==> config.mk <==
export PLATFORM = ihp-sg13g2
export DESIGN_NAME = seg7_display_arbiter
export DESIGN_NICKNAME = d
export VERILOG_FILES = /design/src/rtl/seg7_pkg.sv /design/src/rtl/seg7_decode.sv /design/src/rtl/seg7_display_arbiter.sv
export SDC_FILE = /design/constraint.sdc
export NUM_CORES = 1
export LEC_CHECK = 0
export BUFFER_PORTS_ARGS = -buffer_cell sg13g2_buf_2
export CAP_MARGIN = 0
export CORE_ASPECT_RATIO = 1.25
export CORE_MARGIN = 24
export CORE_UTILIZATION = 48
export DETAILED_ROUTE_END_ITERATION = 8
export HOLD_SLACK_MARGIN = 0.06
export PLACE_DENSITY = 0.79
export SYNTH_ARGS = -nofsm -noshare
export SYNTH_HDL_FRONTEND = slang
export SYNTH_SLANG_ARGS = --single-unit
==> constraint.sdc <==
create_clock -name clk -period 2.8 [get_ports clk]
set_input_delay 0.14 -clock clk [delete_from_list [all_inputs] [get_ports clk]]
set_output_delay 0.14 -clock clk [all_outputs]
set_load 0.05 [all_outputs]
==> src/rtl/seg7_pkg.sv <==
// Shared types and constants for the seven-segment display arbiter.
// Segment codes are active-low: bit 7 is DP, bits 6..0 are g..a.
package seg7_pkg;

    typedef enum logic [1:0] {
        IDLE   = 2'd0,
        SWITCH = 2'd1,
        OWN    = 2'd2
    } state_e;

    localparam int N_DIGITS = 6;

    localparam logic [7:0] SEG_BLANK = 8'hFF;
    localparam logic [7:0] SEG_DASH  = 8'hBF;
    localparam logic [7:0] SEG_0     = 8'hC0;
    localparam logic [7:0] SEG_1     = 8'hF9;
    localparam logic [7:0] SEG_2     = 8'hA4;
    localparam logic [7:0] SEG_3     = 8'hB0;
    localparam logic [7:0] SEG_4     = 8'h99;
    localparam logic [7:0] SEG_5     = 8'h92;
    localparam logic [7:0] SEG_6     = 8'h82;
    localparam logic [7:0] SEG_7     = 8'hF8;
    localparam logic [7:0] SEG_8     = 8'h80;
    localparam logic [7:0] SEG_9     = 8'h98;

endpackage

==> src/rtl/seg7_decode.sv <==
// Combinational BCD to active-low seven-segment decode; non-BCD values show a dash.
module seg7_decode
    import seg7_pkg::*;
(
    input  logic [3:0] bcd,
    output logic [7:0] seg
);

    always_comb begin
        seg = SEG_DASH;
        case (bcd)
            4'd0: seg = SEG_0;
            4'd1: seg = SEG_1;
            4'd2: seg = SEG_2;
            4'd3: seg = SEG_3;
            4'd4: seg = SEG_4;
            4'd5: seg = SEG_5;
            4'd6: seg = SEG_6;
            4'd7: seg = SEG_7;
            4'd8: seg = SEG_8;
            4'd9: seg = SEG_9;
            default: seg = SEG_DASH;
        endcase
    end

endmodule

==> src/rtl/seg7_display_arbiter.sv <==
// Fixed-priority owner arbitration with minimum hold, one blank cycle between
// owners, and a free-running 8-position scan of the owner's six BCD digits.
module seg7_display_arbiter
    import seg7_pkg::*;
#(
    parameter int N_REQ     = 4,
    parameter int SCAN_DIV  = 50_000,
    parameter int BLINK_DIV = 25_000_000,
    parameter int HOLD_MIN  = 100_000_000
) (
    input  logic                      clk,
    input  logic                      rst,
    input  logic [N_REQ-1:0]          req,
    input  logic [N_REQ*24-1:0]       data_i,
    input  logic [N_REQ*N_DIGITS-1:0] blink_i,
    output logic [N_REQ-1:0]          grant,
    output logic [7:0]                seg_en,
    output logic [7:0]                seg_out,
    output logic                      busy
);

    localparam int OWNER_W = (N_REQ > 1) ? $clog2(N_REQ) : 1;
    localparam int HOLD_W  = $clog2(HOLD_MIN + 1);
    localparam int DIV_W   = $clog2(SCAN_DIV + 1);
    localparam int BLINK_W = $clog2(BLINK_DIV + 1);

    state_e               state_q, state_d;
    logic [N_REQ-1:0]     grant_q, grant_d;
    logic [OWNER_W-1:0]   owner_q, owner_d;
    logic [HOLD_W-1:0]    hold_q, hold_d;
    logic [DIV_W-1:0]     div_q, div_d;
    logic [2:0]           digit_q, digit_d;
    logic [BLINK_W-1:0]   bcnt_q, bcnt_d;
    logic                 blink_ph_q, blink_ph_d;
    logic [7:0]           seg_en_q, seg_en_d;
    logic [7:0]           seg_out_q, seg_out_d;

    logic [3:0]           nib [N_REQ][N_DIGITS];
    logic [N_DIGITS-1:0]  blink_arr [N_REQ];

    genvar gi, gj;
    generate
        for (gi = 0; gi < N_REQ; gi++) begin : g_req
            assign blink_arr[gi] = blink_i[N_DIGITS*gi +: N_DIGITS];
            for (gj = 0; gj < N_DIGITS; gj++) begin : g_dig
                assign nib[gi][gj] = data_i[24*gi + 4*gj +: 4];
            end
        end
    endgenerate

    logic               tick;
    logic               hold_done;
    logic               any_req;
    logic               higher_req;
    logic [OWNER_W-1:0] pick_idx;
    logic               digit_valid;
    logic [2:0]         digit_idx;
    logic [7:0]         dec_seg;

    assign tick        = (div_q == DIV_W'(SCAN_DIV - 1));
    assign hold_done   = (hold_q >= HOLD_W'(HOLD_MIN - 1));
    assign any_req     = |req;
    assign digit_valid = (digit_q < 3'(N_DIGITS));
    assign digit_idx   = digit_valid ? digit_q : 3'd0;

    seg7_decode u_decode (
        .bcd (nib[owner_q][digit_idx]),
        .seg (dec_seg)
    );

    always_comb begin
        pick_idx   = '0;
        higher_req = 1'b0;
        for (int i = N_REQ - 1; i >= 0; i--) begin
            if (req[i]) pick_idx = OWNER_W'(i);
        end
        for (int i = 0; i < N_REQ; i++) begin
            if ((OWNER_W'(i) < owner_q) && req[i]) higher_req = 1'b1;
        end
    end

    always_comb begin
        state_d = state_q;
        grant_d = grant_q;
        owner_d = owner_q;
        hold_d  = hold_q;
        case (state_q)
            IDLE: begin
                if (any_req) state_d = SWITCH;
            end
            SWITCH: begin
                if (any_req) begin
                    state_d = OWN;
                    owner_d = pick_idx;
                    grant_d = N_REQ'(1) << pick_idx;
                    hold_d  = '0;
                end else begin
                    state_d = IDLE;
                end
            end
            OWN: begin
                hold_d = hold_done ? hold_q : hold_q + HOLD_W'(1);
                // Release wins over preemption when both happen together.
                if (!req[owner_q] || (hold_done && higher_req)) begin
                    state_d = SWITCH;
                    grant_d = '0;
                end
            end
            default: begin
                state_d = IDLE;
                grant_d = '0;
            end
        endcase
    end

    always_comb begin
        div_d      = tick ? '0 : div_q + DIV_W'(1);
        digit_d    = tick ? digit_q + 3'd1 : digit_q;
        bcnt_d     = bcnt_q + BLINK_W'(1);
        blink_ph_d = blink_ph_q;
        if (bcnt_q == BLINK_W'(BLINK_DIV - 1)) begin
            bcnt_d     = '0;
            blink_ph_d = ~blink_ph_q;
        end

        seg_en_d  = seg_en_q;
        seg_out_d = seg_out_q;
        // Blanking tracks the next state so it lands on the entry edge.
        if (state_d != OWN) begin
            seg_en_d  = SEG_BLANK;
            seg_out_d = SEG_BLANK;
        end else if (state_q == OWN && tick) begin
            if (digit_valid) begin
                seg_en_d  = ~(8'd1 << digit_q);
                seg_out_d = (blink_arr[owner_q][digit_idx] && !blink_ph_q) ? SEG_BLANK : dec_seg;
            end else begin
                seg_en_d  = SEG_BLANK;
                seg_out_d = SEG_BLANK;
            end
        end
    end

    always_ff @(posedge clk) begin
        if (!rst) begin
            state_q    <= IDLE;
            grant_q    <= '0;
            owner_q    <= '0;
            hold_q     <= '0;
            div_q      <= '0;
            digit_q    <= 3'd0;
            bcnt_q     <= '0;
            blink_ph_q <= 1'b1;
            seg_en_q   <= SEG_BLANK;
            seg_out_q  <= SEG_BLANK;
        end else begin
            state_q    <= state_d;
            grant_q    <= grant_d;
            owner_q    <= owner_d;
            hold_q     <= hold_d;
            div_q      <= div_d;
            digit_q    <= digit_d;
            bcnt_q     <= bcnt_d;
            blink_ph_q <= blink_ph_d;
            seg_en_q   <= seg_en_d;
            seg_out_q  <= seg_out_d;
        end
    end

    assign grant   = grant_q;
    assign seg_en  = seg_en_q;
    assign seg_out = seg_out_q;
    assign busy    = (state_q != IDLE);

endmodule
==> out/results.ini, run 1 <==
[critical_path]
r2r_slack_ps=580
crit_fanout=8
reg2reg_from=digit_q[0]$_SDFFE_PN0P_
startpoint=digit_q[0]$_SDFFE_PN0P_
crit_path_start_kind=register
worst-setup-path-type=reg2reg
end_kind=register
critPathArrivalTime_ps=2380
rr_endpoint=seg_out[5]$_SDFFE_PP1P_
required_ps=2960
reg2regPathDepth=10

[clock_tree]
cts_tree=built
root_buffer=buf_8
cts_resized=0
postCtsHoldBufs=1
clkTransAtPathRegs_ps=30
numCtsBuffers=17
cts.path.max_buffers=2
clk_latency_ps=300
clock-sinks=93
cts_setup_buffers=0
htreeDepth=4

[worst_hold_path]
holdPathStages=3
holdCritStartpoint=req[0]
hold_path_end=grant[0]$_SDFFE_PN0P_
holdCritPathClass=in2reg

[pwr]
peakVddDrop_v=0.00331
p_sw_w=0.000521
swShare_pct=15.9
clkPwrFrac_pct=37.8
cellPowerDensity_nw_per_um2=254
p_seq_share_pct=54.7
p_leak_nw=569
p_total_w=0.00329
combPwrFrac_pct=7.5
p_int_w=0.00276

[layout]
area_growth_pct=24.1
layout-drive-gt1-share_pct=21.3
diodes=0
fill_cells=1065
utilization_pct=61.9
nets=979

[detailed_routing]
avgViaCountPerCell=5.54
drc=0
drt_iter0_drc=269
drtAntennaViolNets=0
firstDrtPassIters=4
vias=4733
wl_per_cell_um=25.0
wirelength_um=21300

[placed_design]
io_buffers=143
hpwl_um=17900
place_congestion=0.629

[timing]
period_share_pct=79.3
fmax_mhz=450
fin_tns_setup_ps=0
finalSetupViolations=0
slew_violations=0
finClkSkew_ps=9.73
relSlewSlack_pct=77.9
drv_fanout=1
worstMarginPinSlew_ps=554
hold_viol_final=0
rsz0062_at_grt=false
fin_crit_ps=2220

[yosys]
ys_ff_latch=93
avgSynthCellArea_um2=17.3
synth_top_area_cell=dfrbpq_1
ys_top_cells_by_count=nor2_1, dfrbpq_1, nand2_1, xnor2_1, nand3_1
yosysWarnings=1
ys_seq_area_share_pct=43.7
synth_area_leaders=dfrbpq_1, mux4_1, nor2_1, xnor2_1, xor2_1
ys.flop_type=dfrbpq_1
synth.distinct_cells=40
syn-cell-area_um2=10400
synth_top_area_share_pct=43.7
synth.most_common_cell=nor2_1
syn_inst=603

[status]
outcome=complete, but fails checks
violations=fanout limit

[floorplan]
taps=0
die_area_um2=38200
start_util_pct=49.9
dieHeight_um=213
pin_count=147
dieWidth_um=180
core-area_um2=20900
rows=42

[flow_run]
maxCapViolCount=0

[grt]
grt_antenna_before_repair=0
grt_overflow=0
grt_pass1_vias=4787
grt_pass1_wl_um=32200
grt_max_degree=17
grt_use_total_pct=7.36

[routing by layer]
metal   part of all wire, %  routed length, µm  vias to the layer above  GRT usage [%]
Metal3                   44               9470                      101           11.2
Metal1                    -                  -                     2569              -
Metal5                0.033                  7                        -              0
Metal4                  2.3                493                        2              0
Metal2                   53              11400                     2061           19.0
[power by group through the flow]
| stage | Sequential, W | Clock [W] | Combinational, W |
|---|---|---|---|
| detailed placement | 0.00181 | 0 | 0.000239 |
| global route | 0.00180 | 0.00131 | 0.000270 |
| global placement | 0.00181 | 0 | 0.000235 |
| finish | 0.00180 | 0.00124 | 0.000247 |
| floorplan | 0.00181 | 0 | 0.000154 |
| CTS | 0.00180 | 0.00127 | 0.000242 |
[registers in the layout, indices dropped and copies added, names as in the netlist]
register and cells:
owner_q 2, seg_out 7, digit_q 3, bcnt_q 25
state_q 2, hold_q 27, blink_ph_q 1, seg_en 6
div_q 16, grant 4
[worst max-delay path, stage by stage, from the launching register on]
cell      delay (ps)
dfrbpq_1         220
inv_1            120
nor2_2           210
buf_1            220
mux4_1           270
mux2_1           130
a221oi_1         480
inv_2            120
nor3_1           150
nor4_1            80
o21ai_1           90
[layout make-up]
class / count / area (µm²) / share of cell area, %
Timing Repair Buffer: 174 / 1530 / 11.9
Clock inverter: 3 / 16.3 / 0.126
Sequential cell: 93 / 4560 / 35.2
Clock buffer: 17 / 749 / 5.80
Multi-Input combinational cell: 444 / 5230 / 40.4
Tie cell: 96 / 697 / 5.39
Inverter: 27 / 149 / 1.15
[worst max-delay path by stage]
stage | endpoint | cells past startpoint
2_1_floorplan | seg_out[3]$_SDFFE_PP1P_ | 13
3_3_place_gp | seg_out[3]$_SDFFE_PP1P_ | 10
3_5_place_dp | seg_out[5]$_SDFFE_PP1P_ | 10
4_1_cts | seg_out[5]$_SDFFE_PP1P_ | 10
5_1_grt | seg_out[4]$_SDFFE_PP1P_ | 10
6_report | seg_out[5]$_SDFFE_PP1P_ | 10
[placed cells by master, fill, tap and decap left out, types with 7 or more instances in the layout]
cell        n
tiehi      96
mux4_1     28
o21ai_1    31
xnor2_1    36
nor2b_1    10
dfrbpq_1   93
inv_1      29
buf_16     16
nand4_1    15
nor2_1    102
nor4_1      9
nor3_1     11
and2_1      9
xor2_1     29
nor2_2      7
mux2_1      8
buf_2     145
nand2_1    44
nand2b_1    8
buf_1      28
nand3_1    32
a21oi_1    19
[through the flow]
stage / cell area (µm²) / std cells / hold WS, ps / setup slack, ps
2_1_floorplan: 11100 / 698 / 268 / 1230
3_3_place_gp: 12100 / 833 / 283 / 666
3_5_place_dp: 12100 / 833 / 287 / 608
4_1_cts: 12900 / 854 / 78.5 / 582
5_1_grt: 12900 / 854 / 75.7 / 464
6_report: 12900 / 854 / 84.5 / 579
[cells by family (layout without fill, tap and decap cells)]
| group | Yosys count | in the layout | synth area share [%] |
|---|---|---|---|
| AO/OA/AOI/OAI | 66 | 66 | 6.27 |
| XOR/XNOR | 65 | 65 | 9.06 |
| buffers and inverters | 65 | 221 | 6.04 |
| flip-flops | 93 | 93 | 43.7 |
| multiplexers | 36 | 36 | 11.6 |
| other | 1 | 96 | 0.0697 |
| AND/OR/NAND/NOR | 277 | 277 | 23.2 |
No activity file was read; power rests on OpenSTA's default activity.
==> inputs of run 2 (changes only) <==
--- a/config.mk
+++ b/config.mk
@@ -5,6 +5,7 @@
 export SDC_FILE = /design/constraint.sdc
 export NUM_CORES = 1
 export LEC_CHECK = 0
+export ABC_AREA = 1
 export BUFFER_PORTS_ARGS = -buffer_cell sg13g2_buf_2
 export CAP_MARGIN = 0
 export CORE_ASPECT_RATIO = 1.25
==> constraint.sdc (replaced) <==
create_clock -name clk -period 2.3 [get_ports clk]
set_input_delay 0.115 -clock clk [delete_from_list [all_inputs] [get_ports clk]]
set_output_delay 0.115 -clock clk [all_outputs]
set_load 0.05 [all_outputs]
==> run 2 against run 1 <==
  * The run still ends with fanout limit unresolved
  * Routed wire length grew 12%
  * Largest cell class unchanged
  * Flip-flop and latch count stayed put
  * Critical path type unchanged
  * First-iteration DRC count grew 17%
  * Utilization up 0.20 points
  * Sequential share of layout area shrank 1.2 points
  * Final cell count rose by 29%
  * Clock skew rose by 1.7 ps
  * Combinational power up 50%
  * Cell area grew 3.5%
==> out/results.ini, run 2 <==
[yosys]
synth_top_area_cell=dfrbpq_1  ; unchanged
syn-cell-area_um2=10600  ; was 10400 µm²
synth_top_area_share_pct=43.1  ; was 43.7%
avgSynthCellArea_um2=12.7  ; was 17.3 µm²
synth.distinct_cells=28  ; was 40
ys.flop_type=dfrbpq_1  ; unchanged
yosysWarnings=1  ; unchanged
ys_ff_latch=93  ; unchanged
synth_area_leaders=dfrbpq_1, nand2_1, nor2_1, a21oi_1, inv_1  ; was dfrbpq_1, mux4_1, nor2_1, xnor2_1, xor2_1
ys_top_cells_by_count=inv_1, nand2_1, nor2_1, dfrbpq_1, a21oi_1  ; was nor2_1, dfrbpq_1, nand2_1, xnor2_1, nand3_1
syn_inst=834  ; was 603
ys_seq_area_share_pct=43.1  ; was 43.7%
synth.most_common_cell=inv_1  ; was nor2_1

[layout]
max_flop_register=hold_q  ; unchanged
largestRegisters=hold_q x27, bcnt_q x25, div_q x16  ; unchanged
layout_commonest_cell=buf_2  ; unchanged
diodes=0  ; unchanged
layout-drive-gt1-share_pct=16.2  ; was 21.3%
largest_reg_flops=27  ; unchanged
nets=1225  ; was 979
mostFrequentLayoutCells=buf_2, inv_1, nand2_1, nor2_1, tiehi  ; was buf_2, nor2_1, tiehi, dfrbpq_1, nand2_1
area_growth_pct=26.6  ; was 24.1%

[detailed_routing]
avgViaCountPerCell=5.54  ; about the same
wl_metal4_um=788  ; was 493 µm
wl_metal3_um=10800  ; was 9470 µm
vias=6099  ; was 4733
firstDrtPassIters=4  ; unchanged
metal2_length_um=12400  ; was 11400 µm
wirelength_um=24000  ; was 21300 µm
drt_iter0_drc=316  ; was 269
drtAntennaViolNets=0  ; unchanged
wl_per_cell_um=21.8  ; was 25.0 µm
drc=0  ; unchanged

[critical_path]
critPathArrivalTime_ps=2170  ; was 2380 ps
crit_path_start_kind=register  ; unchanged
end_kind=register  ; unchanged
crit_fanout=8  ; unchanged
reg2regPathDepth=13  ; was 10
rr_endpoint=seg_out[0]$_SDFFE_PP1P_  ; was seg_out[5]$_SDFFE_PP1P_
r2r_slack_ps=290  ; was 580 ps
reg2reg_from=digit_q[0]$_SDFFE_PN0P_  ; unchanged
required_ps=2460  ; was 2960 ps
worst-setup-path-type=reg2reg  ; unchanged

[clock_tree]
cts.path.max_buffers=2  ; unchanged
clkTransAtPathRegs_ps=30  ; about the same
cts_tree=built  ; unchanged
numCtsBuffers=17  ; unchanged
clock-sinks=93  ; unchanged
cts_setup_buffers=0  ; unchanged
cts_resized=0  ; unchanged
clk_latency_ps=300  ; about the same
htreeDepth=4  ; unchanged
root_buffer=buf_8  ; unchanged

[timing]
relSlewSlack_pct=86.2  ; was 77.9%
worstMarginPinSlew_ps=347  ; was 554 ps
finClkSkew_ps=11.4  ; was 9.73 ps
fin_tns_setup_ps=0  ; unchanged
fmax_mhz=499  ; was 450 MHz
fin_ws_ps=294  ; was 579 ps
slew_violations=0  ; unchanged
fin_crit_ps=2010  ; was 2220 ps
period_share_pct=87.2  ; was 79.3%
finalSetupViolations=0  ; unchanged
hold_viol_final=0  ; unchanged
rsz0062_at_grt=false  ; unchanged
drv_fanout=1  ; unchanged

[pwr]
peakVddDrop_v=0.0123  ; was 0.00331 V
p_leak_nw=575  ; was 569 nW
p_total_w=0.00408  ; was 0.00329 W
cellPowerDensity_nw_per_um2=305  ; was 254 nW/µm²

[floorplan]
taps=0  ; unchanged
start_util_pct=49.1  ; was 49.9%
die_area_um2=38700  ; was 38200 µm²
dieWidth_um=181  ; was 180 µm
core-area_um2=21500  ; was 20900 µm²
pin_count=147  ; unchanged
dieHeight_um=214  ; was 213 µm
rows=43  ; was 42

[worst_hold_path]
hold_path_end=grant[3]$_SDFFE_PN0P_  ; was grant[0]$_SDFFE_PN0P_
holdCritStartpoint=req[0]  ; unchanged
holdCritPathClass=in2reg  ; unchanged
holdPathStages=4  ; was 3

[placed_design]
place_congestion=0.651  ; was 0.629
io_buffers=143  ; unchanged
dp_slack_ps=338  ; was 608 ps
hpwl_um=20100  ; was 17900 µm

[status]
violations=fanout limit  ; unchanged
outcome=complete, but fails checks  ; unchanged

[grt]
grt_overflow=0  ; unchanged
grt_pass1_vias=5940  ; was 4787
grt_use_total_pct=8.31  ; was 7.36%
grt_antenna_before_repair=0  ; unchanged
grt_max_degree=17  ; unchanged
grt_pass1_wl_um=37400  ; was 32200 µm

[flow_run]
maxCapViolCount=0  ; unchanged

==> run 2: changes by cell type after synthesis, moves of 28 or more <==
cell | previous run | this run
inv_1 | 26 | 117
nand2_1 | 44 | 112
a21oi_1 | 19 | 77
nor3_1 | 11 | 66
xnor2_1 | 36 | 0
nand3_1 | 32 | 65
o21ai_1 | 31 | 64
xor2_1 | 29 | 0
mux4_1 | 28 | 0
==> run 2: per-stage QoR <==
stage	instance area (µm²)	instances	hold slack, ps	util, %
after CTS	13400	1100	157	62.1
after global routing	13400	1100	183	62.1
after detailed placement	12600	1079	273	58.5
after global placement	12600	1079	259	58.5
final	13400	1100	167	62.1
after floorplan	11300	929	246	-
==> run 2: layout make-up <==
| class | count | area (µm²) |
|---|---|---|
| sequential | 93 | 4560 |
| timing repair buffer | 187 | 1630 |
| multi-input combinational | 587 | 5090 |
| clock inverter | 3 | 16.3 |
| fill | 1181 | 8160 |
| tie | 96 | 697 |
| clock buffer | 17 | 749 |
| inverter | 117 | 637 |
==> run 2: routing by layer <==
metal	up-vias	track usage (%)	part of all wire, %
Metal1	3232	-	-
Metal2	2757	21.1	52
Metal3	110	13.0	45
Metal4	0	0.152	3.3
Metal5	-	0	0
==> run 2: power breakdown <==
| part | internal [W] | total (W) | switching [W] |
|---|---|---|---|
| registers | 0.00218 | 0.00219 | 0.00000889 |
| clock network | 0.00104 | 0.00152 | 0.000476 |
| logic | 0.000145 | 0.000370 | 0.000225 |
| total | 0.00337 | 0.00408 | 0.000709 |
==> run 2: cell families (layout without fill, tap and decap cells) <==
family,count (synthesis),in the layout,synth area share [%]
compound gates,147,147,12.8
buf+inv,153,324,8.62
flops,93,93,43.1
mux,1,1,0.172
other cells,1,96,0.0687
simple gates,439,439,35.2
==> run 2: how the worst max path moves through the flow <==
stage | end | slack [ps] | from | depth (start not counted)
3_5_place_dp | seg_out[1]$_SDFFE_PP1P_ | 340 | digit_q[0]$_SDFFE_PN0P_ | 13
3_3_place_gp | seg_out[5]$_SDFFE_PP1P_ | 420 | digit_q[0]$_SDFFE_PN0P_ | 13
5_1_grt | seg_out[0]$_SDFFE_PP1P_ | 70 | digit_q[0]$_SDFFE_PN0P_ | 13
6_report | seg_out[0]$_SDFFE_PP1P_ | 290 | digit_q[0]$_SDFFE_PN0P_ | 13
2_1_floorplan | bcnt_q[24]$_SDFF_PP0_ | 730 | bcnt_q[0]$_SDFF_PP0_ | 11
4_1_cts | seg_out[0]$_SDFFE_PP1P_ | 310 | digit_q[0]$_SDFFE_PN0P_ | 13
==> run 2: worst max-delay path: stages, from the launching register on <==
cell      delay, ps
dfrbpq_1        260
inv_1           120
a21oi_1         300
buf_1           240
nand2_1          80
a21oi_1          80
o21ai_1          80
nand2_1          40
nand3_1         210
nor2b_1         140
nand3_1         140
a21oi_1         100
a21oi_1          50
nand2_1          40
==> run 2: repair_timing <==
action / CTS / global route
hold endpoints to repair: 4 / 0
setup endpoints to repair: 0 / 0
hold buffers: 1 / 0
==> inputs of run 3 (changes only) <==
--- a/config.mk
+++ b/config.mk
@@ -5,15 +5,16 @@
 export SDC_FILE = /design/constraint.sdc
 export NUM_CORES = 1
 export LEC_CHECK = 0
-export ABC_AREA = 1
 export BUFFER_PORTS_ARGS = -buffer_cell sg13g2_buf_2
 export CAP_MARGIN = 0
+export CELL_PAD_IN_SITES_DETAIL_PLACEMENT = 1
+export CELL_PAD_IN_SITES_GLOBAL_PLACEMENT = 2
 export CORE_ASPECT_RATIO = 1.25
 export CORE_MARGIN = 24
-export CORE_UTILIZATION = 48
+export CORE_UTILIZATION = 39
 export DETAILED_ROUTE_END_ITERATION = 8
 export HOLD_SLACK_MARGIN = 0.06
-export PLACE_DENSITY = 0.79
+export PLACE_DENSITY = 0.93
 export SYNTH_ARGS = -nofsm -noshare
 export SYNTH_HDL_FRONTEND = slang
 export SYNTH_SLANG_ARGS = --single-unit
==> constraint.sdc (replaced) <==
create_clock -name clk -period 2.4 [get_ports clk]
set_input_delay 0.12 -clock clk [delete_from_list [all_inputs] [get_ports clk]]
set_output_delay 0.12 -clock clk [all_outputs]
set_load 0.05 [all_outputs]
==> run 3 against run 2 <==
  * Non-clock buffer count shrank 9
  * Die area grew 16%
  * Clock skew shrank 3.5 ps
  * Sequential share of layout area grew 1.0 points
  * Clock-buffer cell count is the same
  * Routed wire length grew 3.3%
  * Cell area shrank 3.0%
  * Largest power group unchanged
  * Power shrank 5.2%
  * The flow still finishes with violations (fanout limit)
  * Critical path depth shrank 3
==> out/results.ini, run 3 (synthesis results as in run 1) <==
[status]
outcome=complete, but fails checks  ; unchanged
violations=fanout limit  ; unchanged

[clock_tree]
clk_latency_ps=300  ; about the same
htreeDepth=4  ; unchanged
clock-sinks=93  ; unchanged
cts.path.max_buffers=2  ; unchanged
cts_tree=built  ; unchanged
root_buffer=buf_8  ; unchanged
numCtsBuffers=17  ; unchanged
clkTransAtPathRegs_ps=30  ; about the same

[floorplan]
core-area_um2=25900  ; was 21500 µm²
pin_count=147  ; unchanged
dieWidth_um=194  ; was 181 µm
die_area_um2=44800  ; was 38700 µm²
dieHeight_um=231  ; was 214 µm
rows=47  ; was 43
taps=0  ; unchanged
start_util_pct=40.2  ; was 49.1%

[timing]
slew_violations=0  ; unchanged
rsz0062_at_grt=false  ; unchanged
drv_fanout=1  ; unchanged
fin_ws_ps=282  ; was 294 ps
finalSetupViolations=0  ; unchanged
hold_viol_final=0  ; unchanged
relSlewSlack_pct=81.8  ; was 86.2%
period_share_pct=88.3  ; was 87.2%
fmax_mhz=472  ; was 499 MHz
finClkSkew_ps=7.86  ; was 11.4 ps
fin_crit_ps=2120  ; was 2010 ps
fin_tns_setup_ps=0  ; unchanged
worstMarginPinSlew_ps=455  ; was 347 ps

[grt]
grt_pass1_vias=5137  ; was 5940
grt_pass1_wl_um=37100  ; was 37400 µm
grt_max_degree=17  ; unchanged
grt_overflow=0  ; unchanged
grt_antenna_before_repair=0  ; unchanged
grt_use_total_pct=7.25  ; was 8.31%

[detailed_routing]
vias=4887  ; was 6099
firstDrtPassIters=4  ; unchanged
avgViaCountPerCell=5.70  ; was 5.54
drtAntennaViolNets=0  ; unchanged
wirelength_um=24800  ; was 24000 µm
drt_iter0_drc=254  ; was 316
wl_per_cell_um=28.9  ; was 21.8 µm
drc=0  ; unchanged

[placed_design]
dp_slack_ps=335  ; was 338 ps
io_buffers=143  ; unchanged
hpwl_um=20600  ; was 20100 µm
place_congestion=0.632  ; was 0.651
placed_cell_area_um2=12200  ; was 12600 µm²

[layout]
finalInstanceArea_um2=13000  ; was 13400 µm²
largestRegisters=hold_q x27, bcnt_q x25, div_q x16  ; unchanged
mostFrequentLayoutCells=buf_2, nor2_1, tiehi, dfrbpq_1, nand2_1  ; was buf_2, inv_1, nand2_1, nor2_1, tiehi
max_flop_register=hold_q  ; unchanged
layout-drive-gt1-share_pct=21.6  ; was 16.2%
nets=983  ; was 1225
layout_commonest_cell=buf_2  ; unchanged
area_growth_pct=24.6  ; was 26.6%
fill_cells=1779  ; was 1181
largest_reg_flops=27  ; unchanged
diodes=0  ; unchanged

[pwr]
peakVddDrop_v=0.00568  ; was 0.0123 V
cellPowerDensity_nw_per_um2=298  ; was 305 nW/µm²
p_leak_nw=794  ; was 575 nW

[critical_path]
required_ps=2570  ; was 2460 ps
crit_fanout=8  ; unchanged
worst-setup-path-type=reg2reg  ; unchanged
end_kind=register  ; unchanged
critPathArrivalTime_ps=2290  ; was 2170 ps
crit_path_start_kind=register  ; unchanged

[flow_run]
maxCapViolCount=0  ; unchanged

[worst_hold_path]
holdCritPathClass=in2reg  ; unchanged

-- run 3: routing by layer --
metal	wire length (µm)	vias up	global-route usage (%)
Metal5	35	-	0
Metal4	413	2	0
Metal3	10600	62	10.5
Metal2	13700	2242	19.2
Metal1	-	2581	-
-- run 3: where the power goes --
group	switching, W	internal, W
Sequential	0.0000119	0.00208
Clock	0.000466	0.00100
Combinational	0.000157	0.000142
-- run 3: timing repair --
| item | CTS | global route |
|---|---|---|
| setup buffers | 0 | 0 |
| gates resized for setup | 0 | 0 |
| hold buffers | 1 | 0 |
| endpoints found under the hold margin | 1 | 0 |
-- run 3: through the flow --
stage               cells  total power [W]  hold WS (ps)  utilization (%)
global route          858          0.00398          93.0             50.1
floorplan             698          0.00229           248                -
global placement      837          0.00240           281             47.0
finish                858          0.00386          82.3             50.1
CTS                   858          0.00389          70.6             50.1
detailed placement    837          0.00241           289             47.0
-- run 3: final timing paths --
check                                              from                 endpoint  slack, ps  cells past startpoint
worst max-delay path            owner_q[1]$_SDFFE_PN0P_  seg_out[6]$_SDFFE_PP1P_        280                     10
worst min-delay path                             req[0]    grant[0]$_SDFFE_PN0P_         80                      3
worst max register to register  owner_q[1]$_SDFFE_PN0P_  seg_out[6]$_SDFFE_PP1P_        280                     10
worst min register to register  hold_q[26]$_SDFFE_PN0P_  hold_q[26]$_SDFFE_PN0P_        300                      2
-- run 3: cell type report --
| class | count | area (µm²) | area share (%) |
|---|---|---|---|
| Clock buffer | 17 | 749 | 5.77 |
| Tie cell | 96 | 697 | 5.37 |
| Multi-Input combinational cell | 444 | 5230 | 40.3 |
| Clock inverter | 3 | 16.3 | 0.126 |
| Sequential cell | 93 | 4560 | 35.1 |
| Timing Repair Buffer | 178 | 1580 | 12.2 |
| Inverter | 27 | 149 | 1.15 |
-- run 3: worst max-delay path, stage by stage (launching register included) --
cell and delay, ps:
dfrbpq_1 250, buf_1 210, buf_1 260, mux4_1 220, o21ai_1 120, a21oi_1 60, nor4_2 350, nor2b_2 260
a21o_1 100, a21oi_1 60, o21ai_1 80
